File: src/rtl/lfsr_pkg.sv
// Shared definitions for the LFSR self-test logic: monitor FSM encoding and
// period helpers.
package lfsr_pkg;

    localparam logic [1:0] ST_IDLE  = 2'd0;
    localparam logic [1:0] ST_ARM   = 2'd1;
    localparam logic [1:0] ST_COUNT = 2'd2;
    localparam logic [1:0] ST_DONE  = 2'd3;

    typedef enum logic [1:0] {
        IDLE  = ST_IDLE,
        ARM   = ST_ARM,
        COUNT = ST_COUNT,
        DONE  = ST_DONE
    } mon_state_e;

    // Period of a maximal-length LFSR of the given width.
    function automatic int unsigned max_period(input int unsigned width);
        return (32'd1 << width) - 32'd1;
    endfunction

endpackage

File: src/rtl/lfsr_period_monitor.sv
// Measures the period of the sampled LFSR sequence and flags lockup, tail
// sequences (timeout) and maximal-length operation.
module lfsr_period_monitor
    import lfsr_pkg::*;
#(
    parameter int unsigned WIDTH = 3
) (
    input  logic             clk,
    input  logic             reset_n,
    input  logic             start,
    input  logic             sample_valid,
    input  logic [WIDTH-1:0] lfsr_state,
    output logic             busy,
    output logic             done,
    output logic [WIDTH:0]   period,
    output logic             maximal,
    output logic             lockup,
    output logic             timeout
);

    localparam logic [WIDTH-1:0] ZERO_STATE = {WIDTH{1'b0}};
    localparam logic [WIDTH:0]   CNT_ZERO   = {(WIDTH+1){1'b0}};
    localparam logic [WIDTH:0]   CNT_ONE    = (WIDTH+1)'(32'd1);
    localparam logic [WIDTH:0]   CNT_MAX    = {(WIDTH+1){1'b1}};
    localparam logic [WIDTH:0]   MAX_PERIOD = (WIDTH+1)'(max_period(WIDTH));
    localparam logic [WIDTH:0]   FULL_COUNT = (WIDTH+1)'(32'd1 << WIDTH);

    mon_state_e       state_r;
    logic [WIDTH-1:0] ref_r;
    logic [WIDTH:0]   cnt_r;
    logic [WIDTH:0]   cnt_inc_s;
    logic             is_zero_s;
    logic             is_ref_s;
    logic             busy_r;
    logic             done_r;
    logic [WIDTH:0]   period_r;
    logic             maximal_r;
    logic             lockup_r;
    logic             timeout_r;

    // Saturating step count and sample classification for the COUNT state.
    always_comb begin
        cnt_inc_s = cnt_r;
        if (cnt_r != CNT_MAX) begin
            cnt_inc_s = cnt_r + CNT_ONE;
        end else begin
            cnt_inc_s = cnt_r;
        end
        is_zero_s = (lfsr_state == ZERO_STATE);
        is_ref_s  = (lfsr_state == ref_r);
    end

    // Measurement FSM with registered result outputs.
    always_ff @(posedge clk or negedge reset_n) begin
        if (!reset_n) begin
            state_r   <= IDLE;
            ref_r     <= ZERO_STATE;
            cnt_r     <= CNT_ZERO;
            busy_r    <= 1'b0;
            done_r    <= 1'b0;
            period_r  <= CNT_ZERO;
            maximal_r <= 1'b0;
            lockup_r  <= 1'b0;
            timeout_r <= 1'b0;
        end else begin
            done_r <= 1'b0;
            // A start request in any state (re)arms and clears the previous results.
            if (start) begin
                state_r   <= ARM;
                busy_r    <= 1'b1;
                period_r  <= CNT_ZERO;
                maximal_r <= 1'b0;
                lockup_r  <= 1'b0;
                timeout_r <= 1'b0;
            end else begin
                case (state_r)
                    IDLE: begin
                        state_r <= IDLE;
                    end
                    ARM: begin
                        if (sample_valid) begin
                            if (is_zero_s) begin
                                state_r  <= DONE;
                                busy_r   <= 1'b0;
                                done_r   <= 1'b1;
                                lockup_r <= 1'b1;
                            end else begin
                                ref_r   <= lfsr_state;
                                cnt_r   <= CNT_ZERO;
                                state_r <= COUNT;
                            end
                        end
                    end
                    COUNT: begin
                        if (sample_valid) begin
                            cnt_r <= cnt_inc_s;
                            if (is_zero_s) begin
                                state_r  <= DONE;
                                busy_r   <= 1'b0;
                                done_r   <= 1'b1;
                                lockup_r <= 1'b1;
                                period_r <= CNT_ZERO;
                            end else if (is_ref_s) begin
                                state_r   <= DONE;
                                busy_r    <= 1'b0;
                                done_r    <= 1'b1;
                                period_r  <= cnt_inc_s;
                                maximal_r <= (cnt_inc_s == MAX_PERIOD);
                            end else if (cnt_inc_s == FULL_COUNT) begin
                                state_r   <= DONE;
                                busy_r    <= 1'b0;
                                done_r    <= 1'b1;
                                timeout_r <= 1'b1;
                                period_r  <= CNT_ZERO;
                            end
                        end
                    end
                    DONE: begin
                        state_r <= IDLE;
                        busy_r  <= 1'b0;
                    end
                    default: begin
                        state_r <= IDLE;
                        busy_r  <= 1'b0;
                    end
                endcase
            end
        end
    end

    assign busy    = busy_r;
    assign done    = done_r;
    assign period  = period_r;
    assign maximal = maximal_r;
    assign lockup  = lockup_r;
    assign timeout = timeout_r;

endmodule

File: config.mk
export PLATFORM = asap7
export DESIGN_NAME = lfsr_period_monitor
export DESIGN_NICKNAME = d
export VERILOG_FILES = /design/src/rtl/lfsr_pkg.sv /design/src/rtl/lfsr_period_monitor.sv
export SDC_FILE = /design/constraint.sdc
export NUM_CORES = 1
export LEC_CHECK = 0
export ABC_AREA = 1
export ABC_CLOCK_PERIOD_IN_PS = 500
export BUFFER_PORTS_ARGS = -buffer_cell BUFx2_ASAP7_75t_R
export CAP_MARGIN = 0
export CELL_PAD_IN_SITES_DETAIL_PLACEMENT = 1
export CELL_PAD_IN_SITES_GLOBAL_PLACEMENT = 2
export CORE_MARGIN = 0.5
export CORE_UTILIZATION = 41
export CORNER = BC
export CTS_CLUSTER_DIAMETER = 10
export CTS_CLUSTER_SIZE = 8
export DETAILED_ROUTE_END_ITERATION = 8
export GPL_TIMING_DRIVEN = 0
export PLACE_DENSITY = 0.88
export SETUP_SLACK_MARGIN = 50.0
export SLEW_MARGIN = 25
export SYNTH_ARGS = -nofsm -noshare
export SYNTH_HDL_FRONTEND = slang
export SYNTH_SLANG_ARGS = --single-unit
export TNS_END_PERCENT = 1
File: constraint.sdc
# times in ps, capacitances in fF
create_clock -name clk -period 500 [get_ports clk]
set_clock_uncertainty 20 [all_clocks]
set_input_delay 25 -clock clk [delete_from_list [all_inputs] [get_ports clk]]
set_output_delay 25 -clock clk [all_outputs]
set_load 2 [all_outputs]
## Word level (Yosys, flattened, before mapping)

Index checks and enable logic that the tools add are counted.

| word-level totals | value |
|---|---|
| register bits | 18 |
| bits of input ports | 7 |
| output and inout bits | 9 |
| logic and storage cells | 99 |

| operators by class | value |
|---|---|
| add/sub/neg operators | 1 |
| eq/ne operators | 16 |
| mux-type cells | 50 |
| bitwise gates (word level) | 2 |
| reductions and logical operators | 21 |

Operators with widths:

| cell | number |
|---|---|
| 4-bit two-way mux | 10 |
| 1-bit two-way mux | 30 |
| 5-bit AND reduction | 3 |
| 2-bit nonzero test | 7 |
| 2-bit two-way mux | 6 |
| 2-bit inequality test, second input constant | 5 |
| 3-bit inequality test, second input constant | 3 |
| 3-bit AND reduction | 3 |
| 4-bit one-hot mux with 2 select lines | 1 |
| 4-bit AND reduction | 2 |
| 4-bit nonzero test | 2 |
| 2-bit one-hot mux with 3 select lines | 1 |
| 5-bit inequality test, second input constant | 1 |
| 4-bit by 1-bit adder with 4-bit output, second input constant | 1 |
| 2-bit equality test, second input constant | 2 |
| 4-bit by 3-bit equality test with 1-bit output, second input constant | 1 |
| 4-bit equality test, second input constant | 1 |
| 4-bit inequality test, second input constant | 1 |
| 2-bit OR reduction | 2 |
| 3-bit equality test | 1 |
| 3-bit zero test | 1 |
| 1-bit one-hot mux with 3 select lines | 1 |
| 2-bit by 1-bit equality test with 1-bit output, second input constant | 1 |
| 2-bit zero test | 1 |
| other kinds (2) | 3 |

## Longest topological paths before layout

Gate-level depths: netlist of run 1.

| depth | value |
|---|---|
| depth in word-level cells | 9 |
| mapped depth | 9 |
| depth with buffers taken out | 9 |

## Least setup slack after synthesis of run 1

Ideal clock, no wire load.

| timing | value |
|---|---|
| path type | register to register |
| from | register cnt_r[0] |
| to | register busy_r, in the netlist busy |
| library setup time | 14.8 ps |
| data arrival time | 161.7 ps |
| data required time | 465.2 ps |
| path slack | 303.4 ps |
| stages on the path, launching flop included | 9 |
| buffers on the path | 0 |
| clock period less this slack | 196.6 ps |
| path through | DFFASRHQNx1 -> NOR2x2 -> NAND2x2 -> NOR2x2 -> AOI21x1 -> NAND2x2 -> OAI21x1 -> OAI21x1 -> NAND2x2 |

| on the way | value |
|---|---|
| longest elaborated chain between the ends | 5 |
| elaborated cells between the ends (all ways) | 6 |
| those cells by class | 1 x add/sub; 3 x eq/ne; 1 x mux; 1 x reduce/logical |

RTL lines:

| element | RTL line | RTL |
|---|---|---|
| start, declared | lfsr_period_monitor.sv:30 | `logic [WIDTH:0] cnt_r;` |
| start signal, assigned | lfsr_period_monitor.sv:96 | `cnt_r <= cnt_inc_s;` |
| 4-bit by 1-bit adder with 4-bit output or 4-bit inequality test (tied branches) | lfsr_period_monitor.sv:45, lfsr_period_monitor.sv:44 |  |
| 4-bit two-way mux * | lfsr_period_monitor.sv:44 | `if (cnt_r != CNT_MAX) begin` |
| 4-bit equality test * | lfsr_period_monitor.sv:109 | `end else if (cnt_inc_s == FULL_COUNT) begin` |
| 5-bit inequality test (no line) * | - |  |
| 5-bit AND reduction (no line) * | - |  |
| end signal, assigned | lfsr_period_monitor.sv:105 | `busy_r <= 1'b0;` |
| end signal, assigned | lfsr_period_monitor.sv:111 | `busy_r <= 1'b0;` |
| end signal, assigned | lfsr_period_monitor.sv:120 | `busy_r <= 1'b0;` |
| end, declared | lfsr_period_monitor.sv:34 | `logic busy_r;` |

Every way passes the cells marked *; elsewhere a longest branch is shown, timed or not.
A chain may end at the register's enable or synchronous reset.

## Worst setup path after layout of run 1

Ends and elaborated chain as after synthesis.

==> flow_metrics.env, run 1 <==
export IMPL_status="finished clean"
export IMPL_ys_ff_latch=18
export IMPL_postCtsSetupBuffers=0
export IMPL_placed_area_um2=19.4
export IMPL_antennaDiodeCount=0
export IMPL_max_freq_ghz=4.74
export IMPL_syn_inst=119
export IMPL_die_y_um=7.29
export IMPL_clkTransAtPathRegs_ps=23
export IMPL_clk_latency_ps=33
export IMPL_ys_types=25
export IMPL_crit_path_end_kind="flop"
export IMPL_rows=23
export IMPL_ios=16
export IMPL_yosysWarningCount=1
export IMPL_numCtsBuffers=3
export IMPL_core_um2=38.6
export IMPL_layout_drive_gt1_share_pct=36.1
export IMPL_drtIter0Drc=9
export IMPL_worstSetupPathType="flop to flop"
export IMPL_cts_max_level=1
export IMPL_ant_nets=0
export IMPL_final_cell_mix="BUFx2, INVx1, DFFASRHQNx1, TIEHIx1"
export IMPL_regArea_um2=6.82
export IMPL_drtPass1Iterations=2
export IMPL_n_fill_cell=287
export IMPL_setup_viol=0
export IMPL_post_cts_resized=0
export IMPL_initial_utilization_pct=42.1
export IMPL_cts_buffer_depth=2
export IMPL_multi_input_area_um2=8.15
export IMPL_fin_nets=174
export IMPL_final_area_um2=20.6
export IMPL_grt_pass1_wl_um=475
export IMPL_gr_total_overflow=0
export IMPL_place_ws_ps=292
export IMPL_avgSynthCellArea_um2=0.136
export IMPL_totalWireLength_um=264
export IMPL_cts_root_buf="BUFx2"
export IMPL_via_per_inst=5.04
export IMPL_io_buffers=15
export IMPL_place_hpwl_um=215
export IMPL_area_growth_pct=27.0
export IMPL_die_area_um2=53.2
export IMPL_worstPathRequired_ps=501
export IMPL_relSlewSlack_pct=82.3
export IMPL_gp_congestion=0.475
export IMPL_wl_m4_um=14
export IMPL_tns_ps=0
export IMPL_power_density_nw_per_um2=9980
export IMPL_m3WireLength_um=140
export IMPL_worst_pin_slew_ps=56.7
export IMPL_worst_path_max_fanout=5
export IMPL_cts_tree="done"
export IMPL_ys_seq_area_share_pct=42.0
export IMPL_arrival_ps=212
export IMPL_grt_use_total_pct=7.33
export IMPL_syn_area_um2=16.2
export IMPL_wl_m2_um=103
export IMPL_power_leakage_nw=10.0
export IMPL_via_count=1068
export IMPL_hp_class="input port to flop"
export IMPL_min_period_over_period_pct=42.2
export IMPL_drcViolationCount=0
export IMPL_period_minus_slack_ps=211
export IMPL_grt_pass1_vias=1135
export IMPL_maxSlewViolCount=0
export IMPL_hold_viol=0
export IMPL_numClockSinks=18
export IMPL_rsz0062_at_grt="false"
export IMPL_die_w_um=7.29
export IMPL_max_cap_viol_count=0
export IMPL_grt_max_degree=19
export IMPL_start_kind="flop"
export IMPL_post_drt_wl_per_cell_um=1.25
export IMPL_fin_ws_ps=289
export IMPL_layout_commonest_cell="BUFx2"
export IMPL_ir_worst_vdd_mv=2.22
per-stage QoR:
step                      util [%]  total power, W  std cells  hold slack, ps
after global routing          53.4        0.000214        212            5.15
after detailed placement      50.3        0.000172        197            13.5
after CTS                     53.4        0.000207        212            4.67
after floorplan                  -        0.000158        136           -11.9
after global placement        50.3        0.000169        197            13.1
final                         53.4        0.000206        212            5.84
power breakdown:
| part | switching, W | internal [W] |
|---|---|---|
| Combinational | 0.0000559 | 0.0000427 |
| Clock | 0.0000170 | 0.0000171 |
| Sequential | 0.0000147 | 0.0000581 |
flip-flops by register name, indices dropped and copies added, names as in the netlist:
signal / flops
state_r: 2
ref_r: 3
busy: 1
done: 1
cnt_r: 4
period: 4
lockup: 1
timeout: 1
maximal: 1
critical path, stage by stage (launching register included):
cell	delay, ps
DFFASRHQNx1	59
NOR2x2	19
NAND2x2	17
NOR2x2	10
AOI21x1	17
NAND2x2	10
OAI21x1	21
OAI21x1	14
NAND2x2	8
path summary, 6_finish.rpt:
check	from	to	slack (ps)	depth (start not counted)
setup / recovery	cnt_r[0]	busy	289	8
hold / removal	start	busy	6	4
setup reg to reg	cnt_r[0]	busy	289	8
hold reg to reg	period[1]	period[1]	18	1
max in group asynchronous	reset_n	state_r[1]	437	4
min in group asynchronous	reset_n	period[1]	10	4
layout make-up:
type                            count  share of cell area, %
Tap cell                           46                   6.51
Tie cell                           18                   3.82
Multi-Input combinational cell     76                   39.6
Clock buffer                        4                   1.91
Timing Repair Buffer               26                   9.20
Sequential cell                    18                   33.1
Inverter                           24                   5.87
routing by layer:
layer | track usage, % | part of all wire (%) | up-vias
M5 | 2.53 | 2.3 | 0
M4 | 1.64 | 5.3 | 9
M6 | 0 | 0 | 0
M2 | 15.1 | 39 | 573
M1 | - | - | 450
M3 | 16.3 | 53 | 36
M7 | 0 | 0 | -
kinds of logic (layout without fill, tap and decap cells):
logic type                after synthesis  in the layout  share of synthesized area [%]
buffers and inverters                  24             54                           7.46
AOI/OAI and AO/OA                      31             31                           20.7
other                                   1             18                          0.270
and+or+nand+nor                        42             42                           26.6
xor gates and xnor gates                3              3                           2.96
DFF                                    18             18                           42.0
cell usage after synthesis:
cell type	instances	area [um^2]
XNOR2x2	2	0.321
AND3x1	2	0.175
AND5x1	1	0.117
NAND3x1	1	0.160
XOR2x2	1	0.160
AO21x1	11	0.962
OA211x2	2	0.233
NOR2x1	11	0.962
AOI211x1	1	0.175
INVx2	3	0.175
AND2x2	6	0.525
AOI21x1	2	0.233
OR3x2	1	0.102
AND2x4	2	0.292
NOR2x2	4	0.583
INVx1	19	0.831
NAND2x2	3	0.437
AO21x2	1	0.102
TIEHIx1	1	0.0437
INVx5	2	0.204
OA21x2	3	0.306
OAI21x1	9	1.05
DFFASRHQNx1	18	6.82
NAND2x1	11	0.962
OAI22x1	2	0.292
timing repair:
action | in CTS | in global routing
hold buffers | 11 | 0
endpoints found under the hold margin | 24 | 0
setup endpoints to repair | 0 | 0
No activity file was read; power rests on OpenSTA's default activity.
==> run 2: changes to the inputs <==
--- a/config.mk
+++ b/config.mk
@@ -6,19 +6,19 @@
 export NUM_CORES = 1
 export LEC_CHECK = 0
 export ABC_AREA = 1
-export ABC_CLOCK_PERIOD_IN_PS = 500
+export ABC_CLOCK_PERIOD_IN_PS = 180
 export BUFFER_PORTS_ARGS = -buffer_cell BUFx2_ASAP7_75t_R
 export CAP_MARGIN = 0
 export CELL_PAD_IN_SITES_DETAIL_PLACEMENT = 1
 export CELL_PAD_IN_SITES_GLOBAL_PLACEMENT = 2
 export CORE_MARGIN = 0.5
-export CORE_UTILIZATION = 41
+export CORE_UTILIZATION = 34
 export CORNER = BC
 export CTS_CLUSTER_DIAMETER = 10
 export CTS_CLUSTER_SIZE = 8
 export DETAILED_ROUTE_END_ITERATION = 8
 export GPL_TIMING_DRIVEN = 0
-export PLACE_DENSITY = 0.88
+export PLACE_DENSITY = 0.79
 export SETUP_SLACK_MARGIN = 50.0
 export SLEW_MARGIN = 25
 export SYNTH_ARGS = -nofsm -noshare
==> constraint.sdc (replaced) <==
# times in ps, capacitances in fF
create_clock -name clk -period 180 [get_ports clk]
set_clock_uncertainty 20 [all_clocks]
set_input_delay 9 -clock clk [delete_from_list [all_inputs] [get_ports clk]]
set_output_delay 9 -clock clk [all_outputs]
set_load 2 [all_outputs]
==> run 2 against run 1 <==
The run now ends with setup timing unresolved. Flip-flop and latch count unchanged. Utilization decreased by 4.9 points. Via count increased by 11%. Sequential power increased to 2.7 times the previous value. Global-route usage decreased by 0.29 points. Worst hold slack got worse by 3.5 ps.
==> flow_metrics.env, run 2 (synthesis results as in run 1) <==
export IMPL_status="finished with violations"
export IMPL_violations="setup timing"
export IMPL_die_y_um=7.91
export IMPL_fin_nets=194
export IMPL_place_hpwl_um=223
export IMPL_grt_use_total_pct=7.05
export IMPL_drcViolationCount=0
export IMPL_antennaDiodeCount=0
export IMPL_grt_util_m2_pct=15.7
export IMPL_rsz0062_at_grt="true"
export IMPL_rows=25
export IMPL_via_per_inst=5.03
export IMPL_max_cap_viol_count=0
export IMPL_busiest_layer="M2"
export IMPL_setup_viol=16
export IMPL_relSlewSlack_pct=80.7
export IMPL_io_buffers=15
export IMPL_cts_tree="done"
export IMPL_max_freq_ghz=5.25
export IMPL_period_minus_slack_ps=190
export IMPL_place_inst=201
export IMPL_min_period_over_period_pct=106
export IMPL_start_kind="flop"
export IMPL_initial_utilization_pct=35.1
export IMPL_drtPass1Iterations=3
export IMPL_cts_root_buf="BUFx2"
export IMPL_grt_use_m4_pct=1.53
export IMPL_ant_nets=0
export IMPL_die_area_um2=62.5
export IMPL_via_count=1182
export IMPL_numClockSinks=18
export IMPL_power_density_nw_per_um2=27600
export IMPL_grt_max_degree=19
export IMPL_layout_commonest_cell="BUFx2"
export IMPL_post_drt_wl_per_cell_um=1.29
export IMPL_clk_latency_ps=33
export IMPL_power_leakage_nw=12.0
export IMPL_worstPathRequired_ps=180
export IMPL_ios=16
export IMPL_ir_worst_vdd_mv=4.48
export IMPL_fin_ws_ps=-10.4
export IMPL_totalWireLength_um=302
export IMPL_worst_path_max_fanout=4
export IMPL_finalNonFillerCells=235
export IMPL_drtIter0Drc=20
export IMPL_cts_max_level=1
export IMPL_worstSetupPathType="flop to flop"
export IMPL_grt_pass1_vias=1186
export IMPL_hp_class="input port to flop"
export IMPL_use_m3_pct=14.4
export IMPL_cts_buffer_depth=2
export IMPL_power_w=0.000619
export IMPL_final_util_pct=48.5
export IMPL_final_cell_mix="BUFx2, BUFx3, DFFASRHQNx1, TIEHIx1, INVx1"
export IMPL_numCtsBuffers=3
export IMPL_gp_congestion=0.481
export IMPL_core_um2=46.3
export IMPL_hold_viol=0
export IMPL_place_ws_ps=-27.2
export IMPL_whs_ps=2.36
export IMPL_worst_pin_slew_ps=61.7
export IMPL_clkTransAtPathRegs_ps=22
export IMPL_area_growth_pct=38.4
export IMPL_grt_pass1_wl_um=526
export IMPL_gr_total_overflow=0
export IMPL_layout_drive_gt1_share_pct=45.4
export IMPL_maxSlewViolCount=0
export IMPL_arrival_ps=191
export IMPL_crit_path_end_kind="flop"
export IMPL_die_w_um=7.91
## run 2: cell count changes in the layout (fill, tap and decap cells not counted), sizes merged
cell | before | now
BUF | 30 | 49
## run 2: path summary, 6_finish.rpt
kind	startpoint	endpoint	slack, ps	cells after the start
max in group asynchronous	reset_n	period[1]	118	5
min reg2reg	period[1]	period[1]	18	1
min	sample_valid	ref_r[2]	2	4
max	state_r[1]	cnt_r[3]	-10	6
max reg2reg	state_r[1]	cnt_r[3]	-10	6
min in group asynchronous	reset_n	state_r[1]	5	5
## run 2: what timing repair did
action | CTS | global route
setup endpoints to repair | 26 | 27
setup buffers | 13 | 0
pin swaps | 12 | 7
hold buffers | 18 | 0
hold endpoints to repair | 32 | 0
gates resized for setup | 14 | 1
## run 2: worst max-delay path: stages, from the launching register on
cell         delay (ps)
DFFASRHQNx1          58
NAND2x1              23
NAND2x2              12
NAND3x1              16
AOI21x1              19
NOR2x1               10
OA21x2               17
## run 2: cell type report
class | instances | area (um^2)
well taps | 50 | 1.46
clock buffers | 3 | 0.219
multi-input cells | 76 | 8.24
flip-flops and latches | 18 | 6.82
fillers | 324 | 23.8
repair buffers | 46 | 3.67
tie cells | 18 | 0.787
inverters | 24 | 1.25
## run 2: layer usage
layer	wire [um]	vias up	share of wire, %
M7	0	-	0
M6	0	0	0
M5	7	0	2.3
M4	19	9	6.3
M3	154	48	51
M2	120	636	40
M1	-	489	-
## run 2: per-stage QoR
stage               instance area [um^2]  setup TNS, ps
CTS                                 22.4          -84.5
global placement                    19.5           -156
finish                              22.5          -84.1
floorplan                           17.0          -60.2
detailed placement                  19.5           -185
global route                        22.5           -168
## run 2: power breakdown
part           switching [W]  total [W]  internal [W]
Combinational       0.000180   0.000355      0.000175
Sequential         0.0000351   0.000197      0.000162
Clock              0.0000445  0.0000673     0.0000228
Total               0.000260   0.000619      0.000359
==> run 3: changes to the inputs <==
--- a/config.mk
+++ b/config.mk
@@ -14,10 +14,10 @@
 export CORE_MARGIN = 0.5
 export CORE_UTILIZATION = 34
 export CORNER = BC
+export CTS_BUF_LIST = BUFx16f_ASAP7_75t_R
 export CTS_CLUSTER_DIAMETER = 10
 export CTS_CLUSTER_SIZE = 8
 export DETAILED_ROUTE_END_ITERATION = 8
-export GPL_TIMING_DRIVEN = 0
 export PLACE_DENSITY = 0.79
 export SETUP_SLACK_MARGIN = 50.0
 export SLEW_MARGIN = 25
==> run 3 against run 2 <==
The run still ends with setup timing unresolved. Worst hold slack got worse by 1.0 ps. Sequential power is essentially flat. First-iteration DRC count rose by 5.0%. Wire length grew 1.7%. Sequential share of layout area fell by 0.66 points. Clock power rose to 3.1 times the previous value. Global-route usage rose by 0.12 points. Clock-buffer cell count is the same. Utilization is 1.1 points higher. Power grew 25%. Final area increased by 2.2%.
==> flow_metrics.env, run 3 (synthesis results as in run 1) <==
export IMPL_via_per_inst=5.03
export IMPL_ant_nets=0
export IMPL_hold_viol=0
export IMPL_area_growth_pct=41.4
export IMPL_rsz0062_at_grt="true"
export IMPL_arrival_ps=180
export IMPL_numCtsBuffers=3
export IMPL_max_freq_ghz=5.38
export IMPL_fin_ws_ps=-5.74
export IMPL_max_cap_viol_count=0
export IMPL_drcViolationCount=0
export IMPL_core_um2=46.3
export IMPL_start_kind="flop"
export IMPL_setup_viol=7
export IMPL_worstPathRequired_ps=174
export IMPL_power_density_nw_per_um2=33900
export IMPL_drtIter0Drc=21
export IMPL_reg2reg_depth=9
export IMPL_final_util_pct=49.6
export IMPL_grt_max_degree=19
export IMPL_ir_worst_vdd_mv=5.88
export IMPL_min_period_over_period_pct=103
export IMPL_cts_tree="done"
export IMPL_cts_buffer_depth=2
export IMPL_die_y_um=7.91
export IMPL_power_leakage_nw=12.6
export IMPL_worstSetupPathType="flop to flop"
export IMPL_antennaDiodeCount=0
export IMPL_worstSetupEndpoint="state_r[0]"
export IMPL_layout_commonest_cell="BUFx2"
export IMPL_rrSetupSlack_ps=-6
export IMPL_clkTransAtPathRegs_ps=7
export IMPL_totalWireLength_um=307
export IMPL_finalNonFillerCells=233
export IMPL_status="finished with violations"
export IMPL_tns_ps=-30.3
export IMPL_cts_max_level=1
export IMPL_final_cell_mix="BUFx2, DFFASRHQNx1, TIEHIx1, INVx1, BUFx3"
export IMPL_die_area_um2=62.5
export IMPL_period_minus_slack_ps=186
export IMPL_maxSlewViolCount=0
export IMPL_layout_drive_gt1_share_pct=44.3
export IMPL_busiest_layer="M2"
export IMPL_grt_util_m2_pct=15.9
export IMPL_place_ws_ps=-8.03
export IMPL_grt_pass1_wl_um=530
export IMPL_gp_congestion=0.480
export IMPL_via_count=1172
export IMPL_whs_ps=1.32
export IMPL_critPathLaunch="state_r[0]"
export IMPL_die_w_um=7.91
export IMPL_fin_nets=192
export IMPL_r2r_end="state_r[0]"
export IMPL_place_inst=217
export IMPL_crit_path_end_kind="flop"
export IMPL_ios=16
export IMPL_rows=25
export IMPL_grt_use_total_pct=7.17
export IMPL_n_fill_cell=326
export IMPL_gr_total_overflow=0
export IMPL_use_m3_pct=14.8
export IMPL_violations="setup timing"
export IMPL_io_buffers=15
export IMPL_worst_path_max_fanout=4
export IMPL_r2r_start="state_r[0]"
export IMPL_drtPass1Iterations=2
export IMPL_numClockSinks=18
export IMPL_place_hpwl_um=238
export IMPL_clk_latency_ps=28
export IMPL_worst_pin_slew_ps=61.4
export IMPL_grt_use_m4_pct=1.32
export IMPL_post_drt_wl_per_cell_um=1.32
export IMPL_initial_utilization_pct=35.1
export IMPL_grt_pass1_vias=1185
export IMPL_hp_class="input port to flop"
export IMPL_relSlewSlack_pct=80.8
export IMPL_cts_root_buf="BUFx16f"
[run 3: report_power, final]
group          switching (W)  internal, W
logic               0.000186     0.000185
registers          0.0000333     0.000164
clock network      0.0000574     0.000152
[run 3: final cells by class]
class	instances	area (um^2)	share of cell area (%)
Multi-Input combinational cell	76	8.22	35.8
Sequential cell	18	6.82	29.7
Timing Repair Buffer	44	3.46	15.1
Tap cell	50	1.46	6.35
Inverter	24	1.24	5.40
Clock buffer	3	0.962	4.19
Tie cell	18	0.787	3.43
[run 3: metal layers]
metal  wire length (um)  vias up  share of wire, %
M4                   15       10               4.9
M1                    -      485                 -
M2                  127      634                41
M6                    0        0                 0
M3                  156       43                51
M5                    8        0               2.6
M7                    0        -                 0
[run 3: how the worst min path moves through the flow]
| stage | cells past startpoint | slack [ps] | endpoint | from |
|---|---|---|---|---|
| floorplan | 0 | -28 | busy | reset_n |
| detailed placement | 1 | -2 | ref_r[1] | reset_n |
| global placement | 1 | -2 | ref_r[0] | reset_n |
| global route | 4 | 2 | lockup | start |
| finish | 4 | 1 | lockup | start |
| CTS | 4 | 1 | maximal | start |
[run 3: per-stage QoR]
step	cell area, um^2	power (W)
2_1_floorplan	17.0	0.000439
3_3_place_gp	20.9	0.000546
3_5_place_dp	20.9	0.000552
4_1_cts	22.8	0.000775
5_1_grt	22.9	0.000803
6_report	22.9	0.000777
[run 3: worst max-delay path: stages (launching register included)]
cell and delay (ps):
DFFASRHQNx1 44, INVx2 13, NOR2x2 9, INVx2 10
NAND2x2 10, AND2x2 17, INVx1 7, OAI21x1 14
BUFx3 18, OAI22x1 8
[run 3: timing repair]
action                                  4_1_cts  5_1_grt
hold buffers                                 12        0
endpoints found under the hold margin        25        0
setup buffers                                 0        1
cloned                                        0        0
pin swaps                                     7        2
resized for setup                             3        1
endpoints found under the setup margin       18       18
